[src/rtl/mmio_pkg.sv]
// Shared definitions for the memory-mapped peripherals on the MIPS data bus:
// register offsets, status bit positions and the UART serializer state type.
package mmio_pkg;

  localparam logic [31:0] UART_BASE  = 32'hFFFF_FF00;
  localparam logic [31:0] TXDATA_OFS = 32'h0000_0000;
  localparam logic [31:0] STATUS_OFS = 32'h0000_0004;

  localparam int ST_BUSY  = 0;
  localparam int ST_EMPTY = 1;
  localparam int ST_FULL  = 2;
  localparam int ST_OVF   = 3;

  typedef enum logic [1:0] {
    IDLE,
    START,
    DATA,
    STOP
  } uart_state_e;

endpackage

[src/rtl/uart_tx_mmio_if.sv]
// Processor data-bus view seen by a memory-mapped peripheral: store strobe,
// byte address, store data and combinational read data.
interface uart_tx_mmio_if;
  logic        we;
  logic [31:0] a;
  logic [31:0] wd;
  logic [31:0] rd;

  modport master (output we, output a, output wd, input rd);
  modport slave  (input we, input a, input wd, output rd);
endinterface

[src/rtl/sync_fifo.sv]
// Single-clock FIFO with occupancy count; push while full and pop while empty
// are ignored. DEPTH must be a power of two so the pointers wrap naturally.
module sync_fifo #(
  parameter int WIDTH = 8,
  parameter int DEPTH = 4,
  localparam int AW = (DEPTH > 1) ? $clog2(DEPTH) : 1,
  localparam int CW = $clog2(DEPTH) + 1
) (
  input  logic             clk,
  input  logic             reset,
  input  logic             push_i,
  input  logic             pop_i,
  input  logic [WIDTH-1:0] din_i,
  output logic [WIDTH-1:0] dout_o,
  output logic             full_o,
  output logic             empty_o,
  output logic [CW-1:0]    count_o
);

  logic [WIDTH-1:0] mem_q [DEPTH];
  logic [AW-1:0]    wr_ptr_q, wr_ptr_d;
  logic [AW-1:0]    rd_ptr_q, rd_ptr_d;
  logic [CW-1:0]    count_q, count_d;
  logic             do_push, do_pop;

  assign full_o  = (count_q == CW'(DEPTH));
  assign empty_o = (count_q == '0);
  assign count_o = count_q;
  assign dout_o  = mem_q[rd_ptr_q];

  assign do_push = push_i && !full_o;
  assign do_pop  = pop_i && !empty_o;

  // NOTE: every variable gets a default at the top of always_comb so no path leaves it unassigned (no latch).
  always_comb begin
    wr_ptr_d = wr_ptr_q;
    rd_ptr_d = rd_ptr_q;
    count_d  = count_q;
    if (do_push) wr_ptr_d = wr_ptr_q + 1'b1;
    if (do_pop)  rd_ptr_d = rd_ptr_q + 1'b1;
    case ({do_push, do_pop})
      2'b10:   count_d = count_q + 1'b1;
      2'b01:   count_d = count_q - 1'b1;
      default: count_d = count_q;
    endcase
  end

  // NOTE: sequential state uses non-blocking assignments so all flops update from pre-edge values.
  always_ff @(posedge clk or posedge reset) begin
    if (reset) begin
      wr_ptr_q <= '0;
      rd_ptr_q <= '0;
      count_q  <= '0;
    end else begin
      wr_ptr_q <= wr_ptr_d;
      rd_ptr_q <= rd_ptr_d;
      count_q  <= count_d;
    end
  end

  // NOTE: storage is deliberately not reset; count_q alone decides which entries are valid.
  always_ff @(posedge clk) begin
    if (do_push) mem_q[wr_ptr_q] <= din_i;
  end

endmodule

[src/rtl/uart_tx_mmio.sv]
// Memory-mapped 8N1 UART transmitter: TXDATA stores feed a byte FIFO drained by
// a serializer; STATUS reports busy/empty/full and a sticky overflow flag.
module uart_tx_mmio
  import mmio_pkg::*;
#(
  parameter int          CLKS_PER_BIT = 16,
  parameter int          FIFO_DEPTH   = 4,
  parameter logic [31:0] BASE_ADDR    = UART_BASE
) (
  input  logic           clk,
  input  logic           reset,
  uart_tx_mmio_if.slave  bus,
  output logic           tx,
  output logic           busy
);

  localparam int            BW        = $clog2(CLKS_PER_BIT);
  localparam int            CW        = $clog2(FIFO_DEPTH) + 1;
  localparam logic [BW-1:0] BAUD_LAST = BW'(CLKS_PER_BIT - 1);

  logic          hit, wr_txdata, wr_status;
  logic          fifo_pop, fifo_full, fifo_empty;
  logic [7:0]    fifo_dout;
  logic [CW-1:0] fifo_count;
  logic          ovf_q, ovf_d;
  logic [31:0]   status;

  uart_state_e   state_q, state_d;
  logic [BW-1:0] baud_q, baud_d;
  logic [2:0]    bit_idx_q, bit_idx_d;
  logic [7:0]    shift_q, shift_d;
  logic          tx_q, tx_d;
  logic          baud_end;

  assign hit       = (bus.a[31:3] == BASE_ADDR[31:3]);
  assign wr_txdata = bus.we && hit && (bus.a[2] == TXDATA_OFS[2]);
  assign wr_status = bus.we && hit && (bus.a[2] == STATUS_OFS[2]);

  // The FIFO drops the push itself when full, judged on the pre-edge count.
  sync_fifo #(
    .WIDTH (8),
    .DEPTH (FIFO_DEPTH)
  ) u_fifo (
    .clk     (clk),
    .reset   (reset),
    .push_i  (wr_txdata),
    .pop_i   (fifo_pop),
    .din_i   (bus.wd[7:0]),
    .dout_o  (fifo_dout),
    .full_o  (fifo_full),
    .empty_o (fifo_empty),
    .count_o (fifo_count)
  );

  // Set has priority over a same-cycle software clear.
  always_comb begin
    ovf_d = ovf_q;
    if (wr_txdata && fifo_full)             ovf_d = 1'b1;
    else if (wr_status && bus.wd[ST_OVF])   ovf_d = 1'b0;
  end

  always_comb begin
    status           = '0;
    status[ST_BUSY]  = busy;
    status[ST_EMPTY] = fifo_empty;
    status[ST_FULL]  = fifo_full;
    status[ST_OVF]   = ovf_q;
  end

  assign bus.rd = (hit && (bus.a[2] == STATUS_OFS[2])) ? status : '0;

  assign baud_end = (baud_q == BAUD_LAST);

  // tx_d is the line level for the state being entered, so tx stays a pure flop output.
  always_comb begin
    state_d   = state_q;
    baud_d    = baud_q;
    bit_idx_d = bit_idx_q;
    shift_d   = shift_q;
    tx_d      = tx_q;
    fifo_pop  = 1'b0;
    case (state_q)
      IDLE: begin
        baud_d = '0;
        tx_d   = 1'b1;
        if (!fifo_empty) begin
          fifo_pop = 1'b1;
          shift_d  = fifo_dout;
          state_d  = START;
          tx_d     = 1'b0;
        end
      end
      START: begin
        if (baud_end) begin
          baud_d    = '0;
          bit_idx_d = '0;
          state_d   = DATA;
          tx_d      = shift_q[0];
        end else begin
          baud_d = baud_q + 1'b1;
        end
      end
      DATA: begin
        if (baud_end) begin
          baud_d = '0;
          if (bit_idx_q == 3'd7) begin
            state_d = STOP;
            tx_d    = 1'b1;
          end else begin
            bit_idx_d = bit_idx_q + 1'b1;
            shift_d   = {1'b0, shift_q[7:1]};
            tx_d      = shift_q[1];
          end
        end else begin
          baud_d = baud_q + 1'b1;
        end
      end
      STOP: begin
        if (baud_end) begin
          baud_d = '0;
          if (!fifo_empty) begin
            fifo_pop = 1'b1;
            shift_d  = fifo_dout;
            state_d  = START;
            tx_d     = 1'b0;
          end else begin
            state_d = IDLE;
            tx_d    = 1'b1;
          end
        end else begin
          baud_d = baud_q + 1'b1;
        end
      end
      default: begin
        state_d = IDLE;
        tx_d    = 1'b1;
      end
    endcase
  end

  always_ff @(posedge clk or posedge reset) begin
    if (reset) begin
      state_q   <= IDLE;
      baud_q    <= '0;
      bit_idx_q <= '0;
      shift_q   <= '0;
      tx_q      <= 1'b1;
      ovf_q     <= 1'b0;
    end else begin
      state_q   <= state_d;
      baud_q    <= baud_d;
      bit_idx_q <= bit_idx_d;
      shift_q   <= shift_d;
      tx_q      <= tx_d;
      ovf_q     <= ovf_d;
    end
  end

  assign tx   = tx_q;
  assign busy = (state_q != IDLE);

endmodule

[src/flat_wrapper.sv]
// flat-port wrapper written by rule: the top's interface ports become plain ports
module uart_tx_mmio_flat import mmio_pkg::*;
#(
  parameter int          CLKS_PER_BIT = 16,
  parameter int          FIFO_DEPTH   = 4,
  parameter logic [31:0] BASE_ADDR    = UART_BASE
)
  (clk, reset, tx, busy, bus_we, bus_a, bus_wd, bus_rd);
  uart_tx_mmio_if bus_i ();
  input  logic clk;
  input  logic reset;
  output logic tx;
  output logic busy;
  input wire logic [$bits(bus_i.we)-1:0] bus_we;
  input wire logic [$bits(bus_i.a)-1:0] bus_a;
  input wire logic [$bits(bus_i.wd)-1:0] bus_wd;
  output wire logic [$bits(bus_i.rd)-1:0] bus_rd;
  assign bus_i.we = bus_we;
  assign bus_i.a = bus_a;
  assign bus_i.wd = bus_wd;
  assign bus_rd = bus_i.rd;
  uart_tx_mmio #(.CLKS_PER_BIT(CLKS_PER_BIT), .FIFO_DEPTH(FIFO_DEPTH), .BASE_ADDR(BASE_ADDR)) u_core (.clk(clk), .reset(reset), .bus(bus_i), .tx(tx), .busy(busy));
endmodule
[config.mk]
export PLATFORM = asap7
export DESIGN_NAME = uart_tx_mmio_flat
export DESIGN_NICKNAME = d
export VERILOG_FILES = /design/src/rtl/mmio_pkg.sv /design/src/rtl/uart_tx_mmio_if.sv /design/src/rtl/sync_fifo.sv /design/src/rtl/uart_tx_mmio.sv /design/src/flat_wrapper.sv
export SDC_FILE = /design/constraint.sdc
export NUM_CORES = 1
export LEC_CHECK = 0
export BUFFER_PORTS_ARGS = -buffer_cell BUFx2_ASAP7_75t_R
export CORE_AREA = 1 1 10.4 10.6
export CORNER = TC
export CTS_CLUSTER_DIAMETER = 20
export DETAILED_ROUTE_END_ITERATION = 6
export DIE_AREA = 0 0 11.4 11.6
export PLACE_DENSITY = 0.81
export SETUP_SLACK_MARGIN = 2.0
export SYNTH_ARGS = -nofsm -noshare
export SYNTH_HDL_FRONTEND = slang
export SYNTH_SLANG_ARGS = --single-unit
[constraint.sdc]
# times in ps, capacitances in fF
create_clock -name clk -period 400 [get_ports clk]
set_input_delay 100 -clock clk [delete_from_list [all_inputs] [get_ports clk]]
set_output_delay 100 -clock clk [all_outputs]
set_load 5 [all_outputs]
* After elaboration in Yosys (flattened, before gate mapping)
Memory sizes are Yosys's and may differ from the RTL's. Cells that the tools add are included.
Word-level totals: bits in registers 26, RAM bits 32, output and inout bits 34, memories 1
Memory list:
- u_core.u_fifo.mem_q | depth 4, bits a word 8, read ports 1, clocked after memory_dff 0, wr ports 1, RTL line sync_fifo.sv:20 | logic [WIDTH-1:0] mem_q [DEPTH];
Cells by class: $add $sub $neg 6, equal/unequal tests 15, multiplexer cells 33, bitwise operators 1, reduce and logical (&&, ||, !) cells 22
Operators by type and width (count):
- $mux 8 | 4
- $eq 29x29->1 const B | 1
- $pmux 8 s3 | 1
- $mux 1 | 12
- $pmux 3 s2 | 2
- $mux 2 | 5
- $mux 3 | 3
- $logic_and 1x1->1 | 8
- $mux 4 | 2
- $ne 2x1->1 const B | 4
- $pmux 2 s4 | 1
- $pmux 4 s2 | 1
- $reduce_and 4->1 | 2
- $reduce_bool 2->1 | 4
- $add 3x1->3 const B | 2
- $eq 2x2->1 const B | 3
- $eq 3x3->1 const B | 2
- $reduce_and 5->1 | 1
- $add 2x1->2 const B | 2
- $add 4x1->4 const B | 1
- $eq 2x1->1 const B | 2
- $eq 4x4->1 const B | 1
- $ne 2x2->1 const B | 2
- $pmux 1 s4 | 1
- 9 further kinds | 10

* Logic depth before layout (Yosys ltp)
Gate-level depths: netlist of run 1.
depth after elaboration 7, gate-level depth with buffers 8, mapped depth without buffers 6

* Modules after synthesis
A second synthesis of run 1 with hierarchy kept.
Unflattened totals: cell total of the unflattened synthesis 368, area total of the unflattened synthesis 47.822 um^2
By module, submodules not included:
- sync_fifo | instances 1, cells each 214, area an instance 28.504 um^2
- uart_tx_mmio | instances 1, cells each 154, area an instance 19.318 um^2

* Least setup slack after synthesis of run 1
Ideal clock, no wire load.
kind input to output, from in bus_a[10], to out bus_rd[1], data arrival time 268.2 ps, required time 300.0 ps, setup slack 31.8 ps, cell stages on the path 6, cells stage by stage AND4x1 > AND4x2 > NAND3x1 > OR2x2 > BUFx2 > NOR3x1
Between the ends: longest elaborated chain between the ends 3
RTL lines:
- start, declared | RTL line flat_wrapper.sv:15 | input wire logic [$bits(bus_i.a)-1:0] bus_a;
- $eq 29x29->1 | RTL line uart_tx_mmio.sv:35 | assign hit = (bus.a[31:3] == BASE_ADDR[31:3]);
- $logic_and 1x1->1 | RTL line uart_tx_mmio.sv:70 | assign bus.rd = (hit && (bus.a[2] == STATUS_OFS[2])) ? status : '0;
- $mux 4 | RTL line uart_tx_mmio.sv:70
- end, declared | RTL line flat_wrapper.sv:17 | output wire logic [$bits(bus_i.rd)-1:0] bus_rd;
Every way passes these cells.

* Final worst setup path of run 1
from in bus_a[10], to out bus_rd[0]
Same word-level chain as after synthesis.

==> metrics.md, run 1 <==
| Metric | Value |
|---|---|
| Outcome | `finished clean` |
| Register bit total from synthesis | `58` |
| Worst Max-Slew Pin Slew | `roughly 140 ps` |
| Num ports | `between 100 and 150` |
| Largest stage delay, worst path | `40 ps` |
| Final hold vios | `0` |
| Worst Hold Path EP | `u_core.u_fifo.mem_q[2][4]` |
| Mean Syn Cell Area | `approximately 0.13 um2` |
| Clock buffer count from CTS | `9` |
| Synth top area cells | `DFFASRHQNx1 21%, DFFHQNx1 20%, AO21x1 7.1%` |
| DR vias | `about 3,100` |
| Initial Util | `52.7%` |
| Fin area | `roughly 54 um2` |
| Max-slew violations | `0` |
| First-pass GRT wire length | `about 1.3 mm` |
| # rows | `35` |
| Synth cell count leaders | `38 x AO21x1, 37 x BUFx2, 32 x DFFHQNx1, 32 x NOR2x1, 28 x NAND2x1` |
| Cts hold-fix bufs | `0` |
| Nets | `about 490` |
| Top cell family by delay on the critical path | `simple AND/OR/NAND/NOR gates` |
| Kind of end point of the critical path | `primary output` |
| Ys async rst share | `between 40% and 50%` |
| I/O Buffers | `between 40 and 50` |
| Final TNS setup | `0 ps` |
| Crit path time final | `386 ps` |
| Period utilization | `between 90% and 100%` |
| H-tree Lvls | `3` |
| Post-Route Skew | `6.14 ps` |
| Wire length per cell | `1.54 um` |
| Ant. Diodes | `0` |
| DIE WIDTH | `11.4 um` |
| Post-CTS setup buffers | `0` |
| Sw Share | `around a quarter` |
| Ys Warns | `1` |
| Synth top area share | `a little over a fifth` |
| Iter 0 DRT Violations | `70` |
| # setup viols final | `0` |
| Hold Path Class | `in2reg` |
| Most common cell on crit path | `BUFx2` |
| P_int | `~250 uW` |
| Routability Congestion | `0.529` |
| Worst EP required | `~300 ps` |
| GRT Overall Usage | `7.32%` |
| Largest net degree at the start of global routing | `18` |
| Vias in the first global route | `approximately 3,100` |
| Worst path arrival time | `around 290 ps` |
| Share of layout cells above drive strength 1 | `a little over a third` |
| Area occupied by multi-input gates | `roughly 23 um2` |
| Chip height | `roughly 12 um` |
| Comb pwr share | `between 6 and 7%` |
| Clk network pwr share | `between 50% and 60%` |
| Drt via density | `slightly above 6` |
| Root Buffer Master | `BUFx2` |
| Post-DRT Antenna Nets | `0` |
| Slew HR | `between 50% and 60%` |
| Pwr per Cell Area | `around 6400 mW/mm2` |
| Die footprint | `around 130 um2` |
| Clock latency on the worst-skew pair | `about 64 ps` |
| Worst hold path depth | `2` |
| Flop2flop setup slack | `between 70 and 80 ps` |
| Net switching power | `89.9 uW` |
| Worst r2r src | `u_core.state_q[1]` |
| # resized after CTS | `0` |
| Crit path launch | `bus_a[10]` |
| Maximum clock insertion buffer count | `2` |
| Crit path kind | `in2out` |
| Max FO, Critical Path | `5` |
| Startpoint Class | `primary input` |
| Seq pwr share | `42.3%` |
| Synth Flop Type | `DFFHQNx1` |
| Final wirelength | `approximately 770 um` |
| Drt drc | `0` |
| Core ar. | `88.3 um2` |
| Max Cap Violations | `0` |
| Synthesized instance count | `350` |
| Library cells used by synthesis | `35` |
| Worst reg2reg path depth | `6` |
| HPWL Detailed | `between 500 and 600 um` |
| Fill cells | `a little under 500` |
| Post-DP Area | `between 50 and 60 um2` |
| Worst Hold Launch | `bus_wd[4]` |
| Cell with the most instances after synthesis | `AO21x1` |
| Grt total ovfl | `0` |
| Worst R2R End | `u_core.u_fifo.count_o[1]` |
| 1st-pass router iterations | `3` |
| Unrepaired setup endpoints after global routing | `false` |
| Clk pin slew, worst setup/hold paths | `36 ps` |
| Slowest CP cell | `AND4x2` |
| Synthesized area | `roughly 47 um2` |
| TritonCTS Sinks | `between 50 and 60` |
| Maximum clock rate | `between 2000 and 3000 MHz` |
| Leak Pwr | `just under 50 nW` |
| Crit path buf inv count | `2` |
| Register area share after synthesis | `41.2%` |
| FF/Latch Area | `around 19 um2` |
| Crit-path cells | `BUFx2, AND4x1, AND4x2, NAND3x1, OR2x2, AOI21x1, BUFx2` |
| P&R area growth vs syn | `15.0%` |
| Largest area contributor in the netlist | `DFFASRHQNx1` |
| Fin util | `60.6%` |
| Worst VDD drop | `~0.0021 V` |
| CTS tree | `built` |
[power by group through the flow]
stage	Combinational, mW	Clock [mW]	Sequential (mW)
global route	0.0232	0.184	0.146
finish	0.0220	0.176	0.146
detailed placement	0.0217	0	0.152
CTS	0.0217	0.177	0.146
global placement	0.0217	0	0.152
floorplan	0.0179	0	0.152
[flip-flops by register name, indices dropped and copies added, names as in the netlist]
name	flops
u_core.tx	1
u_core.u_fifo.count_o	3
u_core.u_fifo.mem_q	32
u_core.bit_idx_q	3
u_core.ovf_q	1
u_core.state_q	2
u_core.u_fifo.wr_ptr_q	2
u_core.baud_q	4
u_core.u_fifo.rd_ptr_q	2
u_core.shift_q	8
[worst max path at each step]
stage	to	slack, ps	depth (start not counted)
4_1_cts	bus_rd[0]	14	7
5_1_grt	bus_rd[0]	7	7
3_3_place_gp	bus_rd[0]	16	7
3_5_place_dp	bus_rd[0]	14	7
6_report	bus_rd[0]	14	7
2_1_floorplan	bus_rd[1]	32	6
[per-stage QoR]
stage                     instances  total power, mW  hold slack, ps  setup slack [ps]
after floorplan                 402            0.170            62.0              31.8
after global placement          480            0.173            64.3              15.6
after detailed placement        480            0.174            64.2              14.4
after CTS                       496            0.345            54.2              14.0
after global routing            496            0.352            48.3              6.55
final                           496            0.344            56.0              14.3
[cells in the final DEF, fill, tap and decap left out, types with 3 or more instances in the layout]
cell,synthesis,final
DFFASRHQNx1,26,26
BUFx3,4,7
OR3x1,7,7
OA21x2,20,20
DFFHQNx1,32,32
AND2x2,22,22
BUFx2,37,55
AND4x1,7,7
BUFx24,0,3
AO21x2,3,3
AND4x2,4,4
NAND2x1,28,28
TIEHIx1,1,26
TIELOx1,1,28
NOR2x1,32,32
INVx1,19,19
OAI21x1,5,5
AO21x1,38,38
AOI21x1,11,11
OR2x2,11,11
OA211x2,13,13
XNOR2x2,6,6
AND3x1,5,5
[per-layer routing]
metal  track usage, %  wire (um)  up-vias
M7                  0          0        -
M6                  0          0        0
M5               3.99         52        0
M4               2.07         51       63
M3               14.7        375      152
M2               15.2        287     1604
M1                  -          -     1239
[cell type report]
class / count / share of cell area (%)
multi-input combinational: 226 / 42.2
clock buffer: 12 / 3.68
tie: 54 / 4.41
sequential: 58 / 35.9
tap: 70 / 3.81
inverter: 19 / 1.55
timing repair buffer: 53 / 7.41
clock inverter: 4 / 1.09
[logic make-up after synthesis]
| logic type | count (synthesis) | share of synthesized area, % |
|---|---|---|
| buffers and inverters | 64 | 10.1 |
| other | 2 | 0.188 |
| DFF | 58 | 41.2 |
| AOI/OAI and AO/OA | 95 | 21.2 |
| xor gates and xnor gates | 8 | 2.76 |
| and+or+nand+nor | 123 | 24.5 |
Note: power is estimated with default switching activity, not from simulation.
==> run 2, diff against run 1 <==
--- a/config.mk
+++ b/config.mk
@@ -12,6 +12,7 @@
 export DETAILED_ROUTE_END_ITERATION = 6
 export DIE_AREA = 0 0 11.4 11.6
 export PLACE_DENSITY = 0.81
+export REMOVE_ABC_BUFFERS = 1
 export SETUP_SLACK_MARGIN = 2.0
 export SYNTH_ARGS = -nofsm -noshare
 export SYNTH_HDL_FRONTEND = slang
==> metrics.md, run 2 (synthesized netlist as in run 1, its figures left out) <==
| Metric | Value |
|---|---|
| TritonCTS Sinks | `58 (unchanged)` |
| Nets | `488 (unchanged)` |
| Leading cell type in the layout, fill and taps excluded | `BUFx2` |
| Routability Congestion | `0.506 (-4.4%)` |
| First-pass GRT wire length | `1.35 mm (+3.9%)` |
| # setup viols final | `0 (unchanged)` |
| Worst EP required | `300 ps (about the same)` |
| Final wirelength | `784 um (+2.3%)` |
| Max FO, Critical Path | `5 (unchanged)` |
| # rows | `35 (unchanged)` |
| Clock buffer count from CTS | `9 (unchanged)` |
| Clk pin slew, worst setup/hold paths | `37 ps (about the same)` |
| Maximum clock rate | `2570 MHz (-0.72%)` |
| Post-DRT Antenna Nets | `0 (unchanged)` |
| Crit-path cells | `BUFx2, AND4x1, AND4x2, NAND3x1, OR2x2, AOI21x1, BUFx2` |
| Slowest CP cell | `AND4x2` |
| Vias in the first global route | `3,130 (+1.6%)` |
| 1st-pass router iterations | `2 (-1)` |
| DIE WIDTH | `11.4 um (unchanged)` |
| Drt via density | `6.38 (+3.4%)` |
| Share of layout cells above drive strength 1 | `35.9% (unchanged)` |
| Grt total ovfl | `0 (unchanged)` |
| Drt drc | `0 (unchanged)` |
| Maximum clock insertion buffer count | `2 (unchanged)` |
| GRT Overall Usage | `7.61% (+0.29 points)` |
| Crit path kind | `in2out` |
| Chip height | `11.6 um (unchanged)` |
| Max-slew violations | `0 (unchanged)` |
| P&R area growth vs syn | `13.8%` |
| Ant. Diodes | `0 (unchanged)` |
| Post-DP Area | `51.0 um2 (unchanged)` |
| Num ports | `101 (unchanged)` |
| Crit path buf inv count | `2 (unchanged)` |
| Core ar. | `88.3 um2 (unchanged)` |
| Initial Util | `52.7% (unchanged)` |
| Slew HR | `63.7% (+9.0 points)` |
| CTS tree | `built` |
| Post-Route Skew | `7.24 ps (+1.10 ps)` |
| Top cell family by delay on the critical path | `simple AND/OR/NAND/NOR gates` |
| Max Cap Violations | `0 (unchanged)` |
| Root Buffer Master | `BUFx2` |
| DR vias | `3,163 (+3.4%)` |
| Kind of end point of the critical path | `primary output` |
| Iter 0 DRT Violations | `69 (-1.4%)` |
| Fin area | `53.0 um2 (-1.0%)` |
| Period utilization | `97.1% (+0.70 points)` |
| Post-CTS setup buffers | `0 (unchanged)` |
| Worst Hold Margin | `45.0 ps (-11.0 ps)` |
| Outcome | `finished clean` |
| Startpoint Class | `primary input` |
| Final hold vios | `0 (unchanged)` |
| Unrepaired setup endpoints after global routing | `false` |
| Largest stage delay, worst path | `40 ps (about the same)` |
| Largest net degree at the start of global routing | `18 (unchanged)` |
| Clock latency on the worst-skew pair | `65 ps (about the same)` |
| Placed instance count | `480 (unchanged)` |
| Fin util | `60.0% (-0.61 points)` |
| Worst path arrival time | `289 ps (+3 ps)` |
| Final TNS setup | `0 ps (unchanged)` |
| HPWL Detailed | `577 um (+1.9%)` |
| I/O Buffers | `46 (unchanged)` |
| Worst Max-Slew Pin Slew | `116 ps (-28.8 ps)` |
| Finished Layout Cells | `496 (unchanged)` |
| Most common cell on crit path | `BUFx2` |
| H-tree Lvls | `3 (unchanged)` |
| Crit path time final | `389 ps (+2.78 ps)` |
| Leak Pwr | `48.2 nW (-1.2%)` |
| # resized after CTS | `0 (unchanged)` |
| Wire length per cell | `1.58 um (+2.3%)` |
| Max reg flops | `32 (unchanged)` |
| Top reg by flops | `u_core.u_fifo.mem_q` |
| Cts hold-fix bufs | `0 (unchanged)` |
| Pwr per Cell Area | `6070 mW/mm2 (-5.6%)` |
| Hold Path Class | `in2async` |
| Commonest non-fill, non-tap cells in the layout | `55 x BUFx2, 38 x AO21x1, 32 x NOR2x1, 32 x DFFHQNx1` |
| Worst VDD drop | `0.00213 V (+1.2%)` |
| Die footprint | `132 um2 (unchanged)` |
| Largest registers | `u_core.u_fifo.mem_q (32), u_core.shift_q (8), u_core.baud_q (4)` |
[run 2: cell count changes in the layout (fill, tap and decap cells not counted)]
cell / previous run / this run
INVx5: 0 / 1
BUFx24: 3 / 2
CKINVDCx5p33: 1 / 0
INVx6: 1 / 2
[run 2: cell type report]
class / count / area [um2]
Clock buffer: 11 / 1.53
Clock inverter: 5 / 0.481
Fill cell: 494 / 35.3
Inverter: 19 / 0.831
Multi-Input combinational cell: 226 / 22.6
Sequential cell: 58 / 19.2
Tap cell: 70 / 2.04
Tie cell: 54 / 2.36
Timing Repair Buffer: 53 / 3.97
[run 2: worst paths after layout]
check | slack, ps | startpoint | end | cells past startpoint
max | 11 | bus_a[10] | bus_rd[0] | 7
min | 45 | reset | u_core.baud_q[1] | 2
max reg2reg | 79 | u_core.state_q[0] | u_core.u_fifo.count_o[1] | 6
min reg2reg | 63 | u_core.u_fifo.mem_q[0][1] | u_core.u_fifo.mem_q[0][1] | 2
max in group asynchronous | 272 | reset | u_core.shift_q[6] | 3
min in group clk | 55 | bus_wd[5] | u_core.u_fifo.mem_q[3][5] | 2
[run 2: layer usage]
metal	routed length, um	global-route usage (%)	up-vias
M1	-	-	1239
M2	276	15.7	1647
M3	384	15.5	207
M4	60	2.25	70
M5	63	3.83	0
M6	0	0	0
M7	0	0	-
[run 2: per-stage QoR]
step,power [mW],worst slack [ps]
floorplan,0.165,35.4
global placement,0.173,14.7
detailed placement,0.173,11.3
CTS,0.322,11.2
global route,0.329,6.52
finish,0.321,11.5
[run 2: report_power, final]
part / internal, mW / switching, mW / leakage [nW] / total, mW
Clock: 0.0790 / 0.0748 / 2.63 / 0.154
Sequential: 0.146 / 0.00000000234 / 11.2 / 0.146
Combinational: 0.00624 / 0.0157 / 34.4 / 0.0220
Total: 0.231 / 0.0905 / 48.2 / 0.321
[run 2: worst reg2reg max path, stage delays in order, from the launching register on]
cell and delay (ps):
DFFASRHQNx1 101, NAND2x1 47, NAND2x1 32, NAND2x1 46, NAND2x1 27, OA211x2 39
AOI21x1 14
==> run 3, diff against run 2 <==
--- a/config.mk
+++ b/config.mk
@@ -6,14 +6,16 @@
 export NUM_CORES = 1
 export LEC_CHECK = 0
 export BUFFER_PORTS_ARGS = -buffer_cell BUFx2_ASAP7_75t_R
-export CORE_AREA = 1 1 10.4 10.6
+export CORE_AREA = 1 1 10.3 10.5
 export CORNER = TC
+export CTS_BUF_LIST = BUFx8_ASAP7_75t_R
 export CTS_CLUSTER_DIAMETER = 20
 export DETAILED_ROUTE_END_ITERATION = 6
-export DIE_AREA = 0 0 11.4 11.6
-export PLACE_DENSITY = 0.81
+export DIE_AREA = 0 0 11.3 11.5
+export PLACE_DENSITY = 0.83
 export REMOVE_ABC_BUFFERS = 1
 export SETUP_SLACK_MARGIN = 2.0
 export SYNTH_ARGS = -nofsm -noshare
 export SYNTH_HDL_FRONTEND = slang
 export SYNTH_SLANG_ARGS = --single-unit
+export TNS_END_PERCENT = 20
==> constraint.sdc (replaced) <==
# times in ps, capacitances in fF
create_clock -name clk -period 400 [get_ports clk]
set_input_delay 60 -clock clk [delete_from_list [all_inputs] [get_ports clk]]
set_output_delay 60 -clock clk [all_outputs]
set_load 5 [all_outputs]
==> metrics.md, run 3 (synthesized netlist as in run 1, its figures left out) <==
| Metric | Value |
|---|---|
| Period utilization | `79.4% (-18 points)` |
| Num ports | `101 (unchanged)` |
| Fill cells | `479 (-3.0%)` |
| First-pass GRT wire length | `1.31 mm (-2.5%)` |
| # rows | `34 (-2.9%)` |
| Grt total ovfl | `0 (unchanged)` |
| Wire length per cell | `1.55 um (-1.9%)` |
| DR vias | `3,092 (-2.2%)` |
| Worst Hold Margin | `33.4 ps (-11.6 ps)` |
| Final TNS setup | `0 ps (unchanged)` |
| DIE WIDTH | `11.3 um (-0.88%)` |
| Maximum clock rate | `3150 MHz (+22%)` |
| Root Buffer Master | `BUFx8` |
| Largest registers | `u_core.u_fifo.mem_q (32), u_core.shift_q (8), u_core.baud_q (4)` |
| P&R area growth vs syn | `14.0%` |
| Post-Route Skew | `2.73 ps (-4.51 ps)` |
| Final Worst Setup Slack | `82.4 ps (+71.0 ps)` |
| Share of layout cells above drive strength 1 | `35.9% (unchanged)` |
| Leak Pwr | `48.4 nW (+0.35%)` |
| DP Worst Slack | `79.3 ps (+68.0 ps)` |
| Crit path time final | `318 ps (-71.0 ps)` |
| Nets | `488 (unchanged)` |
| Chip height | `11.5 um (-0.86%)` |
| Clock latency on the worst-skew pair | `52 ps (-13 ps)` |
| CTS tree | `built` |
| Pwr per Cell Area | `6170 mW/mm2 (+1.7%)` |
| Max Cap Violations | `0 (unchanged)` |
| FF/Latch Area | `19.2 um2 (unchanged)` |
| Vias in the first global route | `3,059 (-2.3%)` |
| Final wirelength | `766 um (-2.3%)` |
| Max-slew violations | `0 (unchanged)` |
| Post-DP Area | `50.9 um2 (-0.11%)` |
| 1st-pass router iterations | `3 (+1)` |
| Largest net degree at the start of global routing | `27 (+9)` |
| Kind of end point of the critical path | `flop` |
| Clk pin slew, worst setup/hold paths | `15 ps (-22 ps)` |
| Leading cell type in the layout, fill and taps excluded | `BUFx2` |
| Outcome | `finished clean` |
| Crit path kind | `reg2reg` |
| Critical Path End | `u_core.u_fifo.count_o[1]` |
| Worst EP required | `435 ps (+135 ps)` |
| Startpoint Class | `flop` |
| Unrepaired setup endpoints after global routing | `false` |
| Worst R2R End | `u_core.u_fifo.count_o[1]` |
| Commonest non-fill, non-tap cells in the layout | `46 x BUFx2, 38 x AO21x1, 32 x NOR2x1, 32 x DFFHQNx1` |
| Maximum clock insertion buffer count | `2 (unchanged)` |
| Worst path arrival time | `353 ps (+64 ps)` |
| Cts hold-fix bufs | `0 (unchanged)` |
| Iter 0 DRT Violations | `99 (+43%)` |
| Routability Congestion | `0.514 (+1.6%)` |
| H-tree Lvls | `3 (unchanged)` |
| TritonCTS Sinks | `58 (unchanged)` |
| HPWL Detailed | `565 um (-2.1%)` |
| Die footprint | `130 um2 (-1.7%)` |
| Final hold vios | `0 (unchanged)` |
| Fin area | `53.1 um2 (+0.17%)` |
| Core ar. | `84.8 um2 (-4.0%)` |
| Drt via density | `6.26 (-1.8%)` |
| Max FO, Critical Path | `12 (+7)` |
| GRT Overall Usage | `7.71% (+0.10 points)` |
| Routed wl M4 | `69 um (+15%)` |
| Routed M3 length | `366 um (-4.7%)` |
| Max reg flops | `32 (unchanged)` |
| I/O Buffers | `46 (unchanged)` |
| Worst VDD drop | `0.00188 V (-12%)` |
| # resized after CTS | `0 (unchanged)` |
| # setup viols final | `0 (unchanged)` |
| Worst r2r src | `u_core.state_q[1]` |
| Flop2flop setup slack | `82 ps (+4 ps)` |
| Ant. Diodes | `0 (unchanged)` |
| Clock buffer count from CTS | `9 (unchanged)` |
| Drt drc | `0 (unchanged)` |
| Initial Util | `54.9% (+2.2 points)` |
| Crit path launch | `u_core.state_q[1]` |
| Area occupied by multi-input gates | `22.6 um2 (unchanged)` |
| DR top layer | `M5` |
| Hold Path Class | `in2reg` |
| Post-DRT Antenna Nets | `0 (unchanged)` |
| M2 WL | `269 um (-2.5%)` |
| Slew HR | `62.9% (-0.82 points)` |
| Worst Max-Slew Pin Slew | `119 ps (+2.63 ps)` |
| Post-CTS setup buffers | `0 (unchanged)` |
| Worst reg2reg path depth | `6 (unchanged)` |
| Top reg by flops | `u_core.u_fifo.mem_q` |
run 3: power by group:
| group | internal [mW] | switching, mW | total (mW) | leakage, nW |
|---|---|---|---|---|
| logic | 0.00625 | 0.0157 | 0.0220 | 34.4 |
| registers | 0.148 | 0.00000000233 | 0.148 | 11.2 |
| clock network | 0.0893 | 0.0682 | 0.158 | 2.80 |
| total | 0.243 | 0.0839 | 0.327 | 48.4 |
run 3: area by class of cell:
cell class / count / share of cell area (%)
clock buffers: 10 / 3.30
clock inverters: 6 / 0.769
multi-input cells: 226 / 42.5
flip-flops and latches: 58 / 36.2
well taps: 68 / 3.74
tie cells: 54 / 4.45
inverters: 19 / 1.57
repair buffers: 53 / 7.47
run 3: stage by stage:
step                      total power, mW  std cells  util, %
final                               0.327        494     62.6
after global routing                0.335        494     62.6
after CTS                           0.328        494     62.6
after detailed placement            0.174        478     60.0
after global placement              0.173        478     60.0
after floorplan                     0.165        357        -
run 3: worst min-delay path by stage:
stage	end	cells after the start	startpoint
after floorplan	u_core.baud_q[3]	1	u_core.baud_q[3]
after global placement	u_core.u_fifo.mem_q[1][0]	2	u_core.u_fifo.mem_q[1][0]
after detailed placement	u_core.u_fifo.mem_q[1][4]	2	u_core.u_fifo.mem_q[1][4]
after CTS	u_core.u_fifo.mem_q[2][4]	2	bus_wd[4]
after global routing	u_core.u_fifo.mem_q[2][4]	2	bus_wd[4]
final	u_core.u_fifo.mem_q[3][4]	2	bus_wd[4]
run 3: layer usage:
layer	GRT usage, %	vias up
M2	16.6	1604
M3	14.6	182
M6	0	0
M4	2.27	67
M5	4.59	0
M1	-	1239
M7	0	-
run 3: critical path: stages, from the launching register on:
cell	delay [ps]
DFFASRHQNx1	99
NAND2x1	46
NAND2x1	31
NAND2x1	44
NAND2x1	26
OA211x2	39
AOI21x1	14
